This design was run with modified .lib files in place of the original ASAP7 PDK's. Gate delays, capacitances and power were changed (see the excerpt below), so these are not the results of the original ASAP7. The PDK's .lef, .gds and wire RC files are unchanged.

**config.mk**
```make
export PLATFORM = asap7
export DESIGN_NAME = nibble_serial_add_ctrl
export DESIGN_NICKNAME = d
export VERILOG_FILES = /design/src/rtl/nibble_add_pkg.sv /design/src/rtl/FullAdder_4bit.sv /design/src/rtl/nibble_serial_add_ctrl.sv
export SDC_FILE = /design/constraint.sdc
export NUM_CORES = 1
export LEC_CHECK = 0
export ABC_AREA = 1
export BC_NLDM_LIB_FILES = /design/modified/asap7sc7p5t_AO_RVT_FF_nldm_211120.lib /design/modified/asap7sc7p5t_INVBUF_RVT_FF_nldm_220122.lib /design/modified/asap7sc7p5t_OA_RVT_FF_nldm_211120.lib /design/modified/asap7sc7p5t_SIMPLE_RVT_FF_nldm_211120.lib /design/modified/asap7sc7p5t_SEQ_RVT_FF_nldm_220123.lib
export BUFFER_PORTS_ARGS = -buffer_cell BUFx2_ASAP7_75t_R
export CORE_ASPECT_RATIO = 2
export CORE_UTILIZATION = 27
export CORNER = BC
export CTS_CLUSTER_SIZE = 8
export DETAILED_ROUTE_END_ITERATION = 7
export HOLD_SLACK_MARGIN = 8.0
export SLEW_MARGIN = 0
export SYNTH_ARGS = -nofsm -noshare
export SYNTH_HDL_FRONTEND = slang
export SYNTH_SLANG_ARGS = --single-unit
```
**constraint.sdc**
```tcl
# times in ps, capacitances in fF
create_clock -name clk -period 569 [get_ports clk]
set_clock_uncertainty 15 [all_clocks]
set_input_delay 113.8 -clock clk [delete_from_list [all_inputs] [get_ports clk]]
set_output_delay 113.8 -clock clk [all_outputs]
set_load 2 [all_outputs]
```
**src/rtl/nibble_add_pkg.sv**
```systemverilog
// rtl/nibble_add_pkg.sv - shared types and constants for the nibble-serial adder
//
// Purpose: FSM state encoding and slice width used by nibble_serial_add_ctrl.
// Ports: none (package).
package nibble_add_pkg;

    localparam int NIBBLE_W = 4;

    typedef enum logic [1:0] {
        IDLE,
        RUN,
        DONE
    } nas_state_t;

endpackage

```
**src/rtl/FullAdder_4bit.sv**
```systemverilog
// rtl/FullAdder_4bit.sv - 4-bit carry-lookahead adder slice
//
// Purpose: combinational 4-bit add with all carries computed from
//          generate/propagate terms rather than rippled.
// Ports:
//   a_i, b_i  in  4  operand nibbles
//   c_i       in  1  carry-in
//   s_o       out 4  sum nibble
//   c_o       out 1  lookahead carry-out
module FullAdder_4bit (
    input  logic [3:0] a_i,
    input  logic [3:0] b_i,
    input  logic       c_i,
    output logic [3:0] s_o,
    output logic       c_o
);

    logic [3:0] g;
    logic [3:0] p;
    logic [4:0] c;

    always_comb begin
        g    = a_i & b_i;
        p    = a_i ^ b_i;
        c[0] = c_i;
        c[1] = g[0] | (p[0] & c_i);
        c[2] = g[1] | (p[1] & g[0]) | (p[1] & p[0] & c_i);
        c[3] = g[2] | (p[2] & g[1]) | (p[2] & p[1] & g[0])
             | (p[2] & p[1] & p[0] & c_i);
        c[4] = g[3] | (p[3] & g[2]) | (p[3] & p[2] & g[1])
             | (p[3] & p[2] & p[1] & g[0])
             | (p[3] & p[2] & p[1] & p[0] & c_i);
        s_o  = p ^ c[3:0];
        c_o  = c[4];
    end

endmodule

```
**src/rtl/nibble_serial_add_ctrl.sv**
```systemverilog
// rtl/nibble_serial_add_ctrl.sv - nibble-serial WIDTH-bit adder sequencer
//
// Purpose: time-shares one FullAdder_4bit slice to add two WIDTH-bit operands,
//          one nibble per clock LSB first, with a registered inter-nibble carry.
// Optional: macro NIBBLE_ADD_SUB_EN adds input 'sub' (a - b when set at accept).
// Ports:
//   clk        in  1      rising-edge clock
//   rst        in  1      synchronous active-high reset
//   in_valid   in  1      operands valid
//   in_ready   out 1      operands accepted this cycle when in_valid is high
//   a_in, b_in in  WIDTH  operands
//   c_in       in  1      carry-in for nibble 0
//   sub        in  1      (NIBBLE_ADD_SUB_EN only) subtract request
//   out_valid  out 1      result valid
//   out_ready  in  1      consumer accepts result
//   sum        out WIDTH  registered result
//   c_out      out 1      carry out of the top nibble (1 = no borrow when subtracting)
//   busy       out 1      operation in flight (RUN or DONE)
module nibble_serial_add_ctrl
    import nibble_add_pkg::*;
#(
    parameter int WIDTH = 16
) (
    input  logic             clk,
    input  logic             rst,
    input  logic             in_valid,
    output logic             in_ready,
    input  logic [WIDTH-1:0] a_in,
    input  logic [WIDTH-1:0] b_in,
    input  logic             c_in,
`ifdef NIBBLE_ADD_SUB_EN
    input  logic             sub,
`endif
    output logic             out_valid,
    input  logic             out_ready,
    output logic [WIDTH-1:0] sum,
    output logic             c_out,
    output logic             busy
);

    localparam int NIBBLES = WIDTH / NIBBLE_W;
    localparam int CNT_W   = $clog2(NIBBLES);
    localparam logic [CNT_W-1:0] LAST_CNT = CNT_W'(NIBBLES - 1);

    if ((WIDTH % NIBBLE_W) != 0 || WIDTH < 8) begin : g_bad_width
        $error("nibble_serial_add_ctrl: WIDTH must be a multiple of 4 and >= 8");
    end

    nas_state_t       state_q, state_d;
    logic [CNT_W-1:0] cnt_q, cnt_d;
    logic [WIDTH-1:0] a_sh_q, a_sh_d;
    logic [WIDTH-1:0] b_sh_q, b_sh_d;
    logic [WIDTH-1:0] sum_sh_q, sum_sh_d;
    logic             carry_q, carry_d;

    logic [NIBBLE_W-1:0] slice_s;
    logic                slice_c;
    logic [WIDTH-1:0]    b_cap;
    logic                carry_cap;

    FullAdder_4bit u_slice (
        .a_i (a_sh_q[NIBBLE_W-1:0]),
        .b_i (b_sh_q[NIBBLE_W-1:0]),
        .c_i (carry_q),
        .s_o (slice_s),
        .c_o (slice_c)
    );

    // Subtraction is a + ~b + 1: invert b at capture and force the carry-in.
`ifdef NIBBLE_ADD_SUB_EN
    assign b_cap     = sub ? ~b_in : b_in;
    assign carry_cap = sub ? 1'b1 : c_in;
`else
    assign b_cap     = b_in;
    assign carry_cap = c_in;
`endif

    assign in_ready  = (state_q == IDLE) && !rst;
    assign out_valid = (state_q == DONE);
    assign busy      = (state_q != IDLE);
    // Both registers are frozen in DONE, so the result cannot glitch.
    assign sum       = sum_sh_q;
    assign c_out     = carry_q;

    always_comb begin
        state_d  = state_q;
        cnt_d    = cnt_q;
        a_sh_d   = a_sh_q;
        b_sh_d   = b_sh_q;
        sum_sh_d = sum_sh_q;
        carry_d  = carry_q;
        case (state_q)
            IDLE: begin
                if (in_valid && in_ready) begin
                    a_sh_d  = a_in;
                    b_sh_d  = b_cap;
                    carry_d = carry_cap;
                    cnt_d   = '0;
                    state_d = RUN;
                end
            end
            RUN: begin
                // Nibbles enter at the MSB end so after NIBBLES shifts the
                // first (least significant) nibble lands at bit 0.
                sum_sh_d = {slice_s, sum_sh_q[WIDTH-1:NIBBLE_W]};
                a_sh_d   = a_sh_q >> NIBBLE_W;
                b_sh_d   = b_sh_q >> NIBBLE_W;
                carry_d  = slice_c;
                cnt_d    = cnt_q + 1'b1;
                if (cnt_q == LAST_CNT) begin
                    cnt_d   = '0;
                    state_d = DONE;
                end
            end
            DONE: begin
                if (out_ready) begin
                    state_d = IDLE;
                end
            end
            default: state_d = IDLE;
        endcase
    end

    always_ff @(posedge clk) begin
        if (rst) begin
            state_q  <= IDLE;
            cnt_q    <= '0;
            a_sh_q   <= '0;
            b_sh_q   <= '0;
            sum_sh_q <= '0;
            carry_q  <= 1'b0;
        end else begin
            state_q  <= state_d;
            cnt_q    <= cnt_d;
            a_sh_q   <= a_sh_d;
            b_sh_q   <= b_sh_d;
            sum_sh_q <= sum_sh_d;
            carry_q  <= carry_d;
        end
    end

endmodule

```
**asap7_excerpts/config.mk**
```make
# Some lines of asap7/config.mk
# The design's config.mk overrides what is set with ?=.
export DONT_USE_CELLS          = *x1p*_ASAP7* *xp*_ASAP7*
export DONT_USE_CELLS          += SDF* ICG*
export IO_PLACER_H             ?= M4
export IO_PLACER_V             ?= M5
export MIN_ROUTING_LAYER       ?= M2
export MIN_CLK_ROUTING_LAYER   ?= M4
export MAX_ROUTING_LAYER       ?= M7
```
**asap7_excerpts/tech.lef**
```lef
# Some lines of asap7/lef/asap7_tech_1x_201209.lef
LAYER M1
  TYPE ROUTING ;
  DIRECTION VERTICAL ;
  PITCH 0.036 ;
  WIDTH 0.018 ;
END M1
LAYER M2
  TYPE ROUTING ;
  DIRECTION HORIZONTAL ;
  WIDTH 0.018 ;
  PITCH 0.045 0.036 ;
END M2
LAYER M3
  TYPE ROUTING ;
  DIRECTION VERTICAL ;
  PITCH 0.036 ;
  WIDTH 0.018 ;
END M3
LAYER M4
  TYPE ROUTING ;
  DIRECTION HORIZONTAL ;
  PITCH 0.048 ;
  WIDTH 0.024 ;
END M4
LAYER M5
  TYPE ROUTING ;
  DIRECTION VERTICAL ;
  PITCH 0.048 ;
  WIDTH 0.024 ;
END M5
LAYER M6
  TYPE ROUTING ;
  DIRECTION HORIZONTAL ;
  PITCH 0.064 ;
  WIDTH 0.032 ;
END M6
LAYER M7
  TYPE ROUTING ;
  DIRECTION VERTICAL ;
  PITCH 0.064 ;
  WIDTH 0.032 ;
  TYPE ROUTING ;
  DIRECTION VERTICAL ;
END M7
# Some lines of asap7/lef/asap7sc7p5t_28_R_1x_220121a.lef
SITE asap7sc7p5t
  CLASS CORE ;
  SIZE 0.054 BY 0.270 ;
END asap7sc7p5t
```
**asap7_excerpts/setRC.tcl**
```tcl
# Some lines of asap7/setRC.tcl
# Resistance in kohm and capacitance in fF, per um of wire. Final timing uses extracted values instead.
set_layer_rc -layer M2 -resistance 4.62311E-02 -capacitance 1.84542E-01
set_layer_rc -layer M3 -resistance 3.63251E-02 -capacitance 1.53955E-01
set_layer_rc -layer M4 -resistance 2.03083E-02 -capacitance 1.89434E-01
set_layer_rc -layer M5 -resistance 1.93005E-02 -capacitance 1.71593E-01
set_layer_rc -layer M6 -resistance 1.18619E-02 -capacitance 1.76146E-01
set_layer_rc -layer M7 -resistance 1.25311E-02 -capacitance 1.47030E-01
set_wire_rc -signal -resistance 3.23151E-02 -capacitance 1.73323E-01
set_wire_rc -clock -resistance 5.13971E-02 -capacitance 1.44549E-01
```
**asap7_excerpts/modified/cells.lib**
```liberty
/* modified .lib (not the original values) */
/* An excerpt, not the whole library; the values are the modified ones that the flow read. It holds,
   for a selection of cell families, the type with the most instances after synthesis (run 1). It
   also covers part of the worst setup path after layout (run 1). Delay tables are given for some
   arcs of that path, cut to the rows and columns near its slews and loads. Further tables are
   examples, with their first few index points only. All files have the units and conditions of the
   first. Everything else is left out. */
/* /design/modified/asap7sc7p5t_AO_RVT_FF_nldm_211120.lib (modified) */
library (asap7sc7p5t_AO_RVT_FF_nldm_211120) {
  delay_model : table_lookup;
  capacitive_load_unit (1,ff);
  leakage_power_unit : "1pW";
  time_unit : "1ps";
  voltage_unit : "1V";
  input_threshold_pct_fall : 50;
  input_threshold_pct_rise : 50;
  nom_voltage : 0.77;
  output_threshold_pct_fall : 50;
  output_threshold_pct_rise : 50;
  slew_lower_threshold_pct_fall : 10;
  slew_lower_threshold_pct_rise : 10;
  slew_upper_threshold_pct_fall : 90;
  slew_upper_threshold_pct_rise : 90;
  lu_table_template (delay_template_7x7_x1) {
    variable_1 : input_net_transition;
    variable_2 : total_output_net_capacitance;
  }
  power_lut_template (power_template_7x7_x1) {
    variable_1 : input_transition_time;
    variable_2 : total_output_net_capacitance;
  }
  cell (AOI21x1_ASAP7_75t_R) {
    area : 0.11664;
    leakage_power () {
      value : 61.4024;
    }
    pin (Y) {
      direction : output;
      function : "(!A1 * !B) + (!A2 * !B)";
      timing () {
        related_pin : "A1";
        timing_sense : negative_unate;
        timing_type : combinational;
        cell_rise (delay_template_7x7_x1) {
          index_1 ("5, 10, 20");
          index_2 ("0.36, 0.72, 1.44");
          values ( \
            "5.37133, 6.30393, 8.08088", \
            "6.21752, 7.25429, 9.06201", \
            "7.37524, 8.56904, 10.7004" \
          );
        }
      }
      internal_power () {
        related_pin : "B";
        when : "(!A1 * !A2)";
        rise_power (power_template_7x7_x1) {
          index_1 ("5, 10");
          index_2 ("0.36, 0.72");
          values ( \
            "0.302064, 0.306511", \
            "0.296981, 0.299448" \
          );
        }
      }
    }
    pin (A1) {
      direction : input;
      capacitance : 1.58693;
      rise_capacitance : 1.5658;
      fall_capacitance : 1.58693;
    }
    pin (A2) {
      direction : input;
      capacitance : 1.39491;
      rise_capacitance : 1.39372;
      fall_capacitance : 1.39491;
    }
    pin (B) {
      direction : input;
      capacitance : 1.58927;
      rise_capacitance : 1.58927;
      fall_capacitance : 1.58609;
    }
  }
}
/* /design/modified/asap7sc7p5t_INVBUF_RVT_FF_nldm_220122.lib (modified) */
library (asap7sc7p5t_INVBUF_RVT_FF_nldm_211120) {
  lu_table_template (delay_template_7x7_x1) {
    variable_1 : input_net_transition;
    variable_2 : total_output_net_capacitance;
  }
  cell (BUFx2_ASAP7_75t_R) {
    area : 0.0729;
    leakage_power () {
      value : 119.161;
    }
    pin (Y) {
      direction : output;
      function : "A";
      timing () {
        related_pin : "A";
        timing_sense : positive_unate;
        timing_type : combinational;
        cell_fall (delay_template_7x7_x1) {
          index_1 ("80, 160, 320");
          index_2 ("1.44, 2.88, 5.76");
          values ( \
            "24.218, 26.2957, 29.597", \
            "31.7382, 34.037, 37.6378", \
            "42.5263, 45.1572, 49.1569" \
          );
        }
      }
    }
    pin (A) {
      direction : input;
      capacitance : 0.594353;
      rise_capacitance : 0.594353;
      fall_capacitance : 0.594007;
    }
  }
  cell (INVx1_ASAP7_75t_R) {
    area : 0.04374;
    leakage_power () {
      value : 27.3976;
    }
    pin (Y) {
      direction : output;
      function : "!A";
      timing () {
        related_pin : "A";
        timing_sense : negative_unate;
        timing_type : combinational;
        cell_rise (delay_template_7x7_x1) {
          index_1 ("5, 10");
          index_2 ("0.72, 1.44, 2.88");
          values ( \
            "8.03097, 11.0846, 17.0642", \
            "10.3164, 13.685, 19.6376" \
          );
        }
      }
    }
    pin (A) {
      direction : input;
      capacitance : 0.943528;
      rise_capacitance : 0.943476;
      fall_capacitance : 0.943528;
    }
  }
}
/* /design/modified/asap7sc7p5t_OA_RVT_FF_nldm_211120.lib (modified) */
library (asap7sc7p5t_OA_RVT_FF_nldm_211120) {
  lu_table_template (delay_template_7x7_x1) {
    variable_1 : input_net_transition;
    variable_2 : total_output_net_capacitance;
  }
  power_lut_template (power_template_7x7_x1) {
    variable_1 : input_transition_time;
    variable_2 : total_output_net_capacitance;
  }
  cell (OA21x2_ASAP7_75t_R) {
    area : 0.10206;
    leakage_power () {
      value : 117.209;
    }
    pin (Y) {
      direction : output;
      function : "(A1 * B) + (A2 * B)";
      timing () {
        related_pin : "A1";
        timing_sense : positive_unate;
        timing_type : combinational;
        cell_rise (delay_template_7x7_x1) {
          index_1 ("5, 10, 20");
          index_2 ("1.44, 2.88, 5.76");
          values ( \
            "20.6719, 24.0166, 29.7458", \
            "22.6035, 25.949, 31.6737", \
            "26.3069, 29.6179, 35.331" \
          );
        }
      }
      internal_power () {
        related_pin : "B";
        when : "(!A1 * A2)";
        rise_power (power_template_7x7_x1) {
          index_1 ("5, 10, 20");
          index_2 ("1.44, 2.88");
          values ( \
            "0.278586, 0.291478", \
            "0.271016, 0.283053", \
            "0.264914, 0.273527" \
          );
        }
      }
    }
    pin (A1) {
      direction : input;
      capacitance : 0.735845;
      rise_capacitance : 0.726043;
      fall_capacitance : 0.735845;
    }
    pin (A2) {
      direction : input;
      capacitance : 0.771703;
      rise_capacitance : 0.771703;
      fall_capacitance : 0.771621;
    }
    pin (B) {
      direction : input;
      capacitance : 0.757222;
      rise_capacitance : 0.757222;
      fall_capacitance : 0.74881;
    }
  }
}
/* /design/modified/asap7sc7p5t_SIMPLE_RVT_FF_nldm_211120.lib (modified) */
library (asap7sc7p5t_SIMPLE_RVT_FF_nldm_250407) {
  lu_table_template (delay_template_7x7) {
    variable_1 : input_net_transition;
    variable_2 : total_output_net_capacitance;
  }
  cell (AND2x2_ASAP7_75t_R) {
    area : 0.08748;
    cell_leakage_power : 100.528;
    leakage_power () {
      value : 100.528;
    }
    pin (Y) {
      direction : output;
      function : "(A * B)";
      timing () {
        related_pin : "A";
        timing_sense : positive_unate;
        timing_type : combinational;
        cell_rise (delay_template_7x7) {
          index_1 ("5, 10, 20");
          index_2 ("1.44, 2.88, 5.76");
          values ( \
            "22.8693, 26.7852, 33.5402", \
            "24.3957, 28.3079, 35.054", \
            "27.12, 31.0529, 37.8189" \
          );
        }
      }
    }
    pin (A) {
      direction : input;
      capacitance : 0.593803;
      rise_capacitance : 0.593803;
      fall_capacitance : 0.581948;
    }
    pin (B) {
      direction : input;
      capacitance : 0.605862;
      rise_capacitance : 0.604946;
      fall_capacitance : 0.605862;
    }
  }
  cell (FAx1_ASAP7_75t_R) {
    area : 0.20412;
    cell_leakage_power : 139.613;
    leakage_power () {
      value : 139.613;
    }
    pin (CON) {
      direction : output;
      function : "(!A * !B) + (!A * !CI) + (!B * !CI)";
      timing () {
        related_pin : "A";
        timing_sense : negative_unate;
        timing_type : combinational;
        cell_rise (delay_template_7x7) {
          index_1 ("5, 10, 20");
          index_2 ("0.72, 1.44");
          values ( \
            "14.8889, 18.8956", \
            "16.3244, 20.3446", \
            "18.9505, 22.9704" \
          );
        }
      }
    }
    pin (SN) {
      direction : output;
      function : "(A * B * !CI) + (A * !B * CI) + (!A * B * CI) + (!A * !B * !CI)";
    }
    pin (A) {
      direction : input;
      capacitance : 3.00362;
      rise_capacitance : 3.00362;
      fall_capacitance : 3.00086;
    }
    pin (B) {
      direction : input;
      capacitance : 3.29571;
      rise_capacitance : 3.2909;
      fall_capacitance : 3.29571;
    }
    pin (CI) {
      direction : input;
      capacitance : 2.4274;
      rise_capacitance : 2.42409;
      fall_capacitance : 2.4274;
    }
  }
  cell (NAND2x1_ASAP7_75t_R) {
    area : 0.08748;
    cell_leakage_power : 92.0087;
    leakage_power () {
      value : 92.0087;
    }
    pin (Y) {
      direction : output;
      function : "(!A) + (!B)";
    }
    pin (A) {
      direction : input;
      capacitance : 1.44583;
      rise_capacitance : 1.44583;
      fall_capacitance : 1.40072;
    }
    pin (B) {
      direction : input;
      capacitance : 1.44794;
      rise_capacitance : 1.44578;
      fall_capacitance : 1.44794;
    }
  }
  cell (NAND2x2_ASAP7_75t_R) {
    area : 0.1458;
    pin (Y) {
      direction : output;
      function : "(!A) + (!B)";
      timing () {
        related_pin : "A";
        timing_sense : negative_unate;
        timing_type : combinational;
        cell_rise (delay_template_7x7) {
          index_1 ("40, 80, 160");
          index_2 ("5.76, 11.52");
          values ( \
            "28.3453, 38.2094", \
            "38.3026, 51.2273", \
            "52.8897, 69.7971" \
          );
        }
      }
    }
    pin (A) {
      direction : input;
      capacitance : 2.81278;
      rise_capacitance : 2.81278;
      fall_capacitance : 2.72849;
    }
    pin (B) {
      direction : input;
      capacitance : 2.97716;
      rise_capacitance : 2.97205;
      fall_capacitance : 2.97716;
    }
  }
  cell (NOR2x1_ASAP7_75t_R) {
    area : 0.08748;
    cell_leakage_power : 53.6713;
    leakage_power () {
      value : 53.6713;
    }
    pin (Y) {
      direction : output;
      function : "(!A * !B)";
    }
    pin (A) {
      direction : input;
      capacitance : 1.50343;
      rise_capacitance : 1.4528;
      fall_capacitance : 1.50343;
    }
    pin (B) {
      direction : input;
      capacitance : 1.52378;
      rise_capacitance : 1.52378;
      fall_capacitance : 1.52108;
    }
  }
  cell (NOR2x2_ASAP7_75t_R) {
    area : 0.1458;
    pin (Y) {
      direction : output;
      function : "(!A * !B)";
      timing () {
        related_pin : "B";
        timing_sense : negative_unate;
        timing_type : combinational;
        cell_fall (delay_template_7x7) {
          index_1 ("40, 80");
          index_2 ("11.52, 23.04");
          values ( \
            "31.8832, 47.3039", \
            "41.4674, 60.6901" \
          );
        }
      }
    }
    pin (A) {
      direction : input;
      capacitance : 2.90947;
      rise_capacitance : 2.81352;
      fall_capacitance : 2.90947;
    }
    pin (B) {
      direction : input;
      capacitance : 3.07268;
      rise_capacitance : 3.07268;
      fall_capacitance : 3.06686;
    }
  }
  cell (OR3x1_ASAP7_75t_R) {
    area : 0.08748;
    cell_leakage_power : 53.877;
    leakage_power () {
      value : 53.877;
    }
    pin (Y) {
      direction : output;
      function : "(A) + (B) + (C)";
      timing () {
        related_pin : "A";
        timing_sense : positive_unate;
        timing_type : combinational;
        cell_rise (delay_template_7x7) {
          index_1 ("5, 10, 20");
          index_2 ("0.72, 1.44, 2.88");
          values ( \
            "12.4819, 15.0826, 19.9572", \
            "14.2403, 16.8443, 21.7282", \
            "16.642, 19.2835, 24.2344" \
          );
        }
      }
    }
    pin (A) {
      direction : input;
      capacitance : 0.895562;
      rise_capacitance : 0.895562;
      fall_capacitance : 0.89388;
    }
    pin (B) {
      direction : input;
      capacitance : 0.840066;
      rise_capacitance : 0.824;
      fall_capacitance : 0.840066;
    }
    pin (C) {
      direction : input;
      capacitance : 0.885387;
      rise_capacitance : 0.867433;
      fall_capacitance : 0.885387;
    }
  }
  cell (XOR2x2_ASAP7_75t_R) {
    area : 0.16038;
    cell_leakage_power : 140.371;
    leakage_power () {
      value : 140.371;
    }
    pin (Y) {
      direction : output;
      function : "(A * !B) + (!A * B)";
      timing () {
        related_pin : "A";
        timing_sense : non_unate;
        timing_type : combinational;
        cell_rise (delay_template_7x7) {
          index_1 ("5, 10");
          index_2 ("1.44, 2.88, 5.76");
          values ( \
            "20.4197, 22.705, 26.5953", \
            "21.7168, 24.0057, 27.8952" \
          );
        }
      }
    }
    pin (A) {
      direction : input;
      capacitance : 1.17507;
      rise_capacitance : 1.08409;
      fall_capacitance : 1.17507;
    }
    pin (B) {
      direction : input;
      capacitance : 1.27645;
      rise_capacitance : 1.27645;
      fall_capacitance : 1.26874;
    }
  }
}
/* /design/modified/asap7sc7p5t_SEQ_RVT_FF_nldm_220123.lib (modified) */
library (asap7sc7p5t_SEQ_RVT_FF_nldm_220123) {
  lu_table_template (delay_template_7x7) {
    variable_1 : input_net_transition;
    variable_2 : total_output_net_capacitance;
  }
  power_lut_template (passive_power_template_7x1) {
    variable_1 : input_transition_time;
  }
  cell (DFFHQNx1_ASAP7_75t_R) {
    area : 0.2916;
    leakage_power () {
      value : 189.879;
    }
    pin (QN) {
      direction : output;
      function : "IQN";
      timing () {
        related_pin : "CLK";
        timing_sense : non_unate;
        timing_type : rising_edge;
        cell_fall (delay_template_7x7) {
          index_1 ("10, 20");
          index_2 ("11.52, 23.04");
          values ( \
            "93.4037, 131.587", \
            "97.244, 135.386" \
          );
        }
      }
    }
    pin (CLK) {
      direction : input;
      capacitance : 0.631632;
      rise_capacitance : 0.626113;
      fall_capacitance : 0.631632;
      internal_power () {
        when : "(!D * !QN)";
        fall_power (passive_power_template_7x1) {
          index_1 ("5, 10, 20");
          values ( \
            "1.08761, 1.07883, 1.07101" \
          );
        }
      }
    }
    pin (D) {
      direction : input;
      capacitance : 0.751833;
      rise_capacitance : 0.751833;
      fall_capacitance : 0.7493;
    }
    ff (IQN,IQNN) {
      clocked_on : "CLK";
      next_state : "!D";
    }
  }
}
```
Results with the modified .lib:
The excerpt's cells in the synthesized netlist (run 1)
{"lib_cell": "DFFHQNx1", "count": 53, "total_area_um2": 15.455}
{"lib_cell": "OA21x2", "count": 53, "total_area_um2": 5.409}
{"lib_cell": "AOI21x1", "count": 40, "total_area_um2": 4.666}
{"lib_cell": "NAND2x1", "count": 32, "total_area_um2": 2.799}
{"lib_cell": "INVx1", "count": 22, "total_area_um2": 0.962}
{"lib_cell": "BUFx2", "count": 13, "total_area_um2": 0.948}
{"lib_cell": "NOR2x1", "count": 6, "total_area_um2": 0.525}
{"lib_cell": "FAx1", "count": 2, "total_area_um2": 0.408}
{"lib_cell": "XOR2x2", "count": 2, "total_area_um2": 0.321}
{"lib_cell": "NOR2x2", "count": 2, "total_area_um2": 0.292}
{"lib_cell": "NAND2x2", "count": 1, "total_area_um2": 0.146}
{"lib_cell": "AND2x2", "count": 1, "total_area_um2": 0.087}
{"lib_cell": "OR3x1", "count": 1, "total_area_um2": 0.087}
{"lib_cell": "other types (11)", "count": 63, "total_area_um2": 6.546}
{"lib_cell": "all cells", "count": 291, "total_area_um2": 38.652}

Worst setup path after layout (run 1), arc by arc
With extracted wires. A load is pins plus wire; the timer also models wire resistance, so a delay can differ from the table's value at that load.
{"block": "layout_path_start", "path_type": "reg2out", "launch_clock_arrival_ps": 36.8}
{"lib_cell": "DFFHQNx1", "pins": "CLK -> QN", "edge_in_out": "rise -> fall", "wire_delay_in_ps": 0.0, "in_slew_ps": 19.5, "fanout": 12, "output_load_fF": 17.40, "arc_delay_ps": 115.6, "t_out_ps": 152.4}
{"lib_cell": "NAND2x2", "pins": "A -> Y", "edge_in_out": "fall -> rise", "wire_delay_in_ps": 0.8, "in_slew_ps": 137.5, "fanout": 4, "output_load_fF": 6.01, "arc_delay_ps": 49.2, "t_out_ps": 202.3}
{"lib_cell": "NOR2x2", "pins": "B -> Y", "edge_in_out": "rise -> fall", "wire_delay_in_ps": 0.9, "in_slew_ps": 55.4, "fanout": 10, "output_load_fF": 18.73, "arc_delay_ps": 44.1, "t_out_ps": 247.3}
{"lib_cell": "BUFx2", "pins": "A -> Y", "edge_in_out": "fall -> fall", "wire_delay_in_ps": 0.5, "in_slew_ps": 94.5, "fanout": 1, "output_load_fF": 2.16, "arc_delay_ps": 26.5, "t_out_ps": 274.4}
{"block": "layout_path_end", "arrival_ps": 274.6, "required_ps": 440.2, "path_slack_ps": 165.6}

Results with the modified .lib:
==> results of run 1 <==
[power groups by stage]
stage	Sequential (mW)	Clock [mW]	Combinational (mW)
finish	0.245	0.0915	0.104
global route	0.246	0.0963	0.109
CTS	0.245	0.0930	0.105
detailed placement	0.253	0	0.105
global placement	0.253	0	0.105
floorplan	0.252	0	0.0907
[sequential cells by signal, summed over array words and instances, names as in the netlist]
register,cells
a_sh_q,16
b_sh_q,16
c_out,1
cnt_q,2
state_q,2
sum,16
[cells in the mapped netlist]
library cell  count  area [sq um]
AOI211x1          1        0.1750
AND2x2            1       0.08748
BUFx3             5        0.4374
NAND2x2           1        0.1458
INVx2             2        0.1166
INVx1            22        0.9623
OA21x2           53         5.409
BUFx2            13        0.9477
DFFHQNx1         53         15.45
AO21x2            1        0.1021
NOR2x2            2        0.2916
OAI21x1           2        0.2333
OR3x1             1       0.08748
BUFx4f            1        0.1166
AO21x1           37         3.237
XNOR2x2           1        0.1604
NOR2x1            6        0.5249
XOR2x2            2        0.3208
NAND2x1          32         2.799
FAx1              2        0.4082
NAND3x1           8         1.283
INVx5             1        0.1021
AOI21x1          40         4.666
BUFx6f            4        0.5832
[routing by layer]
| layer | vias up | share of wire | global-route usage |
|---|---|---|---|
| M1 | 1048 | - | - |
| M2 | 1335 | 0.34 | 0.08946 |
| M3 | 101 | 0.54 | 0.1016 |
| M4 | 43 | 0.055 | 0.01081 |
| M5 | 0 | 0.060 | 0.02483 |
| M6 | 0 | 0 | 0 |
| M7 | - | 0 | 0 |
[final cells by class]
class	instances	area (sq um)	share of cell area
Inverter	25	1.181	0.02607
Multi-Input combinational cell	190	19.99	0.4413
Sequential cell	53	15.45	0.3412
Timing Repair Buffer	58	4.257	0.09398
Tap cell	124	3.616	0.07982
Clock buffer	7	0.7144	0.01577
Clock inverter	1	0.08748	0.001931
[critical path, cell delays in order (launching register included)]
cell and delay [ps]:
DFFHQNx1 116, NAND2x2 49, NOR2x2 44, BUFx2 27
[through the flow]
stage	instance area (sq um)	power (mW)	setup slack [ps]	util	std cells
2_1_floorplan	38.65	0.3422	282.4	-	291
3_3_place_gp	44.50	0.3579	163.7	0.3156	450
3_5_place_dp	44.50	0.3583	161.0	0.3156	450
4_1_cts	45.30	0.4436	161.5	0.3212	458
5_1_grt	45.30	0.4513	154.8	0.3212	458
6_report	45.30	0.4411	165.6	0.3212	458
[path summary, 6_finish.rpt]
path | to | cells past startpoint
max | in_ready | 3
min | cnt_q[1] | 1
max reg2reg | b_sh_q[0] | 5
min reg2reg | cnt_q[1] | 1
[cells by family (layout without fill, tap and decap cells)]
family / Yosys count / count (layout) / synth area share
flip-flops: 53 / 53 / 0.3998
AND/OR/NAND/NOR: 51 / 51 / 0.1350
XOR/XNOR: 3 / 3 / 0.01245
AO/OA/AOI/OAI: 134 / 134 / 0.3576
buffers and inverters: 48 / 91 / 0.08450
adder cells (fa/ha/maj): 2 / 2 / 0.01056
==> results.yml, run 1 <==
run_status:
  result_of_the_run: "complete, no violations"
clocking:
  ctsRootBufferMaster: "BUFx4"
  cts.sinks: 53
  clk_latency_ps: 37
  clock_tree.htree_level_count: 2
  post_cts_resized: 0
  post-cts-setup-buffers: 0
  clock_tree.buffer_depth: 2
  cts.clk_slew.worst_paths_ps: 20
  cts_tree: "done"
  numCtsBuffers: 5
  cts-hold-fix-buffers: 0
yosys:
  syn-mean-instance-area_sq_um: 0.1328
  yosys_warnings: 1
  synth_cells: 291
  synth_fp_nets: 330
  synth.ff_latch_count: 53
  mappedNetlistArea_sq_um: 38.65
  library_cells_used_by_synthesis: 24
  synth_sequential_area_ratio: 0.3998
place:
  place.detailed.hpwl_microns: 544.9
  numPortBuffers: 56
  gp_routability_congestion: 0.5236
setup_path:
  r2r_start: "state_q[1]"
  worst_setup_path_startpoint: "state_q[1]"
  setup.worst_path.end_class: "output port"
  cp.arrival_ps: 275
  critPathKind: "flop to output port"
  timing.reg2reg.setup_slack_ps: 222
  timing.critical_path.from_type: "flop"
  path_max_fanout: 12
  timing.critical_path.required_ps: 440
power:
  p_per_area_mw_per_mm2: 9738
  static-leakage-power_nw: 27.78
  ir_worst_vdd_uv: 1624
  p_int_mw: 0.3217
  power.share.clock: 0.207
  seq_power_share: 0.556
  combinationalPowerShare: 0.237
  net-switching-power_mw: 0.1194
  switching_share: 0.2706
worst_hold_path:
  timing.hold.worst.start: "cnt_q[1]"
  worstHoldPathType: "flop to flop"
sta:
  timing_max_transition_violations_final: 0
  period_minus_slack_ps: 403.4
  final.period_utilization: 0.7090
  report.final.setup_viol: 0
  tightest_slew_ps: 167.3
  timing.hold.ws_ps: 39.37
  slew_headroom: 0.4773
  setup-tns-final_ps: 0
  fmaxAchievable_mhz: 2479
  rsz0062_at_grt: "false"
  final_count_of_hold_timing_violations: 0
routing:
  detailroute.wirelength.m4_microns: 40
  routed_wire_length_per_instance_microns: 1.598
  drtAntennaViolNets: 0
  count_of_routing_violations_after_the_opening_detailed_route_iteration: 39
  avgViaCountPerCell: 5.517
  wl_m2_microns: 252
  drt-pass1-iter-count: 2
  m3_wirelength_microns: 395
  number_of_drc_violations_after_detailed_routing: 0
  routed_wirelength_microns: 732
  vias: 2527
final_layout:
  num-fill-cells: 693
  flow.area_growth_from_synthesis_pct: 17.20
  commonest_non_fill_non_tap_cells_in_the_layout: "56 x BUFx2, 53 x OA21x2, 53 x DFFHQNx1"
  n_antenna_cell: 0
  final_common_cell: "BUFx2"
  final_nets: 372
  fraction_of_final_layout_cells_with_drive_strength_greater_than_1: 0.3922
global_routing:
  global_route.overflow_total: 0
  track_usage: 0.04680
  grt_start_max_net_pins: 55
  via_count_of_the_first_global_routing_pass: 2529
  grt_pass1_wl_mm: 1.198
die:
  fp.dieH_microns: 18.92
  number_of_placement_rows: 62
  boundaryPins: 57
  die-area_sq_um: 197.9
  chipWidth_microns: 10.46
  core_area_sq_um: 141.0
  starting_density_of_the_core: 0.2741
flow_run:
  max_cap_violations: 0
No activity file was read; power rests on OpenSTA's default activity.
==> run 2: changes to the inputs <==
Clock period 569 ps to 405 ps, I/O delays scaled along.
Results with the modified .lib:
==> run 2 against run 1 <==
Utilization is 0.27 points higher. Routed wire length is 2.3% higher. Largest cell class unchanged. Flip-flop and latch count stayed put.
==> results.yml, run 2 (same netlist as run 1, synthesis figures left out) <==
run_status:
  result_of_the_run: "complete, no violations"
global_routing:
  grt_pass1_wl_mm: 1.207
  grt_start_max_net_pins: 66
  via_count_of_the_first_global_routing_pass: 2548
  track_usage: 0.04819
  global_route.overflow_total: 0
final_layout:
  fraction_of_final_layout_cells_with_drive_strength_greater_than_1: 0.3976
  commonest_non_fill_non_tap_cells_in_the_layout: "56 x BUFx2, 53 x OA21x2, 53 x DFFHQNx1"
  final_nets: 375
  flow.area_growth_from_synthesis_pct: 18.18
  final_common_cell: "BUFx2"
  finalInstanceArea_sq_um: 45.68
  fin_util: 0.3239
  n_antenna_cell: 0
routing:
  number_of_drc_violations_after_detailed_routing: 0
  avgViaCountPerCell: 5.531
  drtAntennaViolNets: 0
  routed_wirelength_microns: 749
  drt-pass1-iter-count: 2
  count_of_routing_violations_after_the_opening_detailed_route_iteration: 28
  routed_wire_length_per_instance_microns: 1.625
  vias: 2550
place:
  place.detailed.hpwl_microns: 553.5
  placedInstanceArea_sq_um: 44.82
  numPortBuffers: 56
  gp_routability_congestion: 0.5305
clocking:
  post-cts-setup-buffers: 0
  cts_tree: "done"
  clk_latency_ps: 37
  clock_tree.htree_level_count: 2
  numCtsBuffers: 5
  cts.clk_slew.worst_paths_ps: 19
  clock_tree.buffer_depth: 2
  ctsRootBufferMaster: "BUFx4"
  post_cts_resized: 0
  cts-hold-fix-buffers: 0
  cts.sinks: 53
power:
  ir_worst_vdd_uv: 2712
  p_per_area_mw_per_mm2: 13680
  static-leakage-power_nw: 28.43
  report.power.total_mw: 0.6250
sta:
  final_count_of_hold_timing_violations: 0
  fmaxAchievable_mhz: 3231
  period_minus_slack_ps: 309.5
  timing_max_transition_violations_final: 0
  final.period_utilization: 0.7642
  report.final.setup_viol: 0
  slew_headroom: 0.6493
  setup-tns-final_ps: 0
  tightest_slew_ps: 112.2
  rsz0062_at_grt: "false"
setup_path:
  cp.arrival_ps: 213
  timing.critical_path.from_type: "flop"
  setup.worst_path.end_class: "output port"
  critPathKind: "flop to output port"
  timing.critical_path.required_ps: 309
  path_max_fanout: 5
die:
  number_of_placement_rows: 62
  core_area_sq_um: 141.0
  chipWidth_microns: 10.46
  boundaryPins: 57
  starting_density_of_the_core: 0.2741
  fp.dieH_microns: 18.92
  die-area_sq_um: 197.9
worst_hold_path:
  worstHoldPathType: "flop to flop"
flow_run:
  max_cap_violations: 0
==> run 2: cell types whose count changed in the layout (fill, tap and decap cells not counted), sizes merged <==
cell and delta:
BUF +3
==> run 2: power by group <==
group | leakage [nW] | internal [mW] | switching (mW)
logic | 16.7 | 0.0672 | 0.0799
clock network | 0.906 | 0.0603 | 0.0733
registers | 10.8 | 0.330 | 0.0142
total | 28.4 | 0.458 | 0.167
==> run 2: per-layer routing <==
layer	share of wire	wire length [microns]	GRT usage
M2	0.35	265	0.09192
M6	0	0	0
M4	0.047	35	0.01020
M3	0.54	403	0.1037
M7	0	0	0
M5	0.060	45	0.02788
==> run 2: metrics by stage <==
step | setup slack (ps) | hold slack, ps | std cells
after floorplan | 145.3 | 36.85 | 291
after global placement | 125.7 | 38.40 | 453
after detailed placement | 121.2 | 39.01 | 453
after CTS | 93.43 | 39.18 | 461
after global routing | 88.71 | 39.47 | 461
final | 95.51 | 39.22 | 461
==> run 2: critical path: stages, from the launching register on <==
cell	delay, ps
DFFHQNx1	93
INVx2	41
NOR2x1	22
BUFx2	19
==> run 2: final timing paths <==
path / startpoint / to / slack (ps) / cells after the start
hold / removal: cnt_q[1] / cnt_q[1] / 39 / 1
hold reg to reg: cnt_q[1] / cnt_q[1] / 39 / 1
setup / recovery: state_q[0] / out_valid / 96 / 3
setup reg to reg: state_q[0] / a_sh_q[0] / 119 / 5
==> run 2: final cells by class <==
| cell class | instances | area [sq um] |
|---|---|---|
| fill | 710 | 95.34 |
| multi-input combinational | 190 | 19.99 |
| sequential | 53 | 15.45 |
| timing repair buffer | 61 | 4.578 |
| tap | 124 | 3.616 |
| inverter | 25 | 1.181 |
| clock buffer | 7 | 0.8019 |
| clock inverter | 1 | 0.05832 |
==> run 3: changes to the inputs <==
Clock period 405 ps to 320 ps, I/O delays scaled along.
Results with the modified .lib:
==> run 3 against run 2 <==
First-iteration DRC count increased by 120%. Clock-buffer cell count decreased by 1. Routed wire length increased by 0.67%. Global-route usage increased by 0.060 points. Cell count increased by 0.22%. Worst hold slack got worse by 19 ps. Sequential power increased by 26%. Flip-flop and latch count unchanged. Total power increased by 25%. Clock power increased by 18%. Die area unchanged. Highest routed layer unchanged.
==> results.yml, run 3 (same netlist as run 1, synthesis figures left out) <==
run_status:
  result_of_the_run: "complete, no violations"
setup_path:
  critPathKind: "flop to output port"
  timing.critical_path.from_type: "flop"
  setup.worst_path.end_class: "output port"
  cp_cell_sequence: "NAND2x2 -> NOR2x2 -> BUFx2"
  critical_path.slowest_cell: "DFFHQNx2"
  timing.critical_path.buf_inv: 1
  path_max_fanout: 10
  critical-path-max-stage-delay_ps: 86
  cp.arrival_ps: 222
  cp_delay_by_family_top: "flip-flops"
  timing.critical_path.required_ps: 241
global_routing:
  grt_pass1_wl_mm: 1.243
  grt_start_max_net_pins: 35
  track_usage: 0.04880
  global_route.overflow_total: 0
  via_count_of_the_first_global_routing_pass: 2620
routing:
  drt-pass1-iter-count: 3
  detailroute.wirelength.m4_microns: 30
  vias: 2521
  wl_m2_microns: 263
  m3_wirelength_microns: 421
  routed_wirelength_microns: 754
  drtAntennaViolNets: 0
  count_of_routing_violations_after_the_opening_detailed_route_iteration: 61
  number_of_drc_violations_after_detailed_routing: 0
  routed_wire_length_per_instance_microns: 1.632
  avgViaCountPerCell: 5.457
sta:
  setup-tns-final_ps: 0
  report.final.setup_viol: 0
  tightest_slew_ps: 94.37
  slew_headroom: 0.7051
  final_count_of_hold_timing_violations: 0
  fmaxAchievable_mhz: 3323
  timing_max_transition_violations_final: 0
  period_minus_slack_ps: 300.9
  rsz0062_at_grt: "false"
  final.period_utilization: 0.9404
die:
  core_area_sq_um: 141.0
  chipWidth_microns: 10.46
  number_of_placement_rows: 62
  fp.dieH_microns: 18.92
  starting_density_of_the_core: 0.2741
  die-area_sq_um: 197.9
  boundaryPins: 57
clocking:
  cts.clk_slew.worst_paths_ps: 19
  cts.sinks: 53
  cts_tree: "done"
  clock_tree.buffer_depth: 2
  clock_tree.htree_level_count: 2
  clk_latency_ps: 37
  ctsRootBufferMaster: "BUFx4"
  numCtsBuffers: 5
final_layout:
  final_nets: 377
  num-fill-cells: 723
  flow.area_growth_from_synthesis_pct: 18.37
  n_antenna_cell: 0
  fraction_of_final_layout_cells_with_drive_strength_greater_than_1: 0.4024
  fin_cells: 462
  commonest_non_fill_non_tap_cells_in_the_layout: "56 x BUFx2, 53 x OA21x2, 52 x DFFHQNx1"
  final_common_cell: "BUFx2"
  fin_util: 0.3244
power:
  ir_worst_vdd_uv: 3646
  p_per_area_mw_per_mm2: 17070
  static-leakage-power_nw: 28.72
  report.power.total_mw: 0.7811
worst_hold_path:
  worstHoldPathType: "primary input to flop"
place:
  place.detailed.hpwl_microns: 571
  dp.cells: 455
  gp_routability_congestion: 0.5321
  numPortBuffers: 56
flow_run:
  max_cap_violations: 0
## run 3: path summary, 6_finish.rpt
kind                   start          to  slack, ps  depth (start not counted)
setup / recovery  state_q[1]    in_ready         19                          3
hold / removal           rst  a_sh_q[13]         20                          2
setup reg to reg  state_q[1]    cnt_q[1]         60                          5
hold reg to reg     cnt_q[1]    cnt_q[1]         39                          1
## run 3: area by class of cell
type / count / area [sq um] / share of cell area
Clock buffer: 6 / 0.6561 / 0.01434
Sequential cell: 53 / 15.47 / 0.3381
Inverter: 25 / 1.181 / 0.02581
Timing Repair Buffer: 63 / 4.753 / 0.1039
Tap cell: 124 / 3.616 / 0.07903
Multi-Input combinational cell: 190 / 19.99 / 0.4369
Clock inverter: 1 / 0.08748 / 0.001912
## run 3: worst register-to-register path, stage by stage (launching register included)
cell      delay (ps)
DFFHQNx2          85
INVx2             33
NOR2x2            47
OAI21x1           38
AO21x1            24
AOI21x1            9
## run 3: per-layer routing
metal | share of wire | up-vias | track usage
M5 | 0.050 | 0 | 0.02442
M2 | 0.35 | 1335 | 0.09179
M3 | 0.56 | 90 | 0.1089
M1 | - | 1057 | -
M4 | 0.040 | 39 | 0.01041
M7 | 0 | - | 0
M6 | 0 | 0 | 0
## run 3: metrics by stage
stage	instance area, sq um	setup slack, ps	hold WS [ps]
5_1_grt	45.75	14.04	19.61
2_1_floorplan	38.65	60.27	36.85
4_1_cts	45.74	4.097	19.69
6_report	45.75	19.07	20.34
3_3_place_gp	44.99	41.01	38.63
3_5_place_dp	44.99	38.20	38.59
## run 3: power by group
part,internal [mW],switching (mW)
Combinational,0.0854,0.103
Sequential,0.418,0.0169
Clock,0.0645,0.0939
Total,0.568,0.213
## run 3: what timing repair did
| item | CTS | global route |
|---|---|---|
| resized for setup | 0 | 1 |
| setup buffers | 0 | 0 |
| setup endpoints to repair | 0 | 1 |
| hold buffers | 0 | 0 |
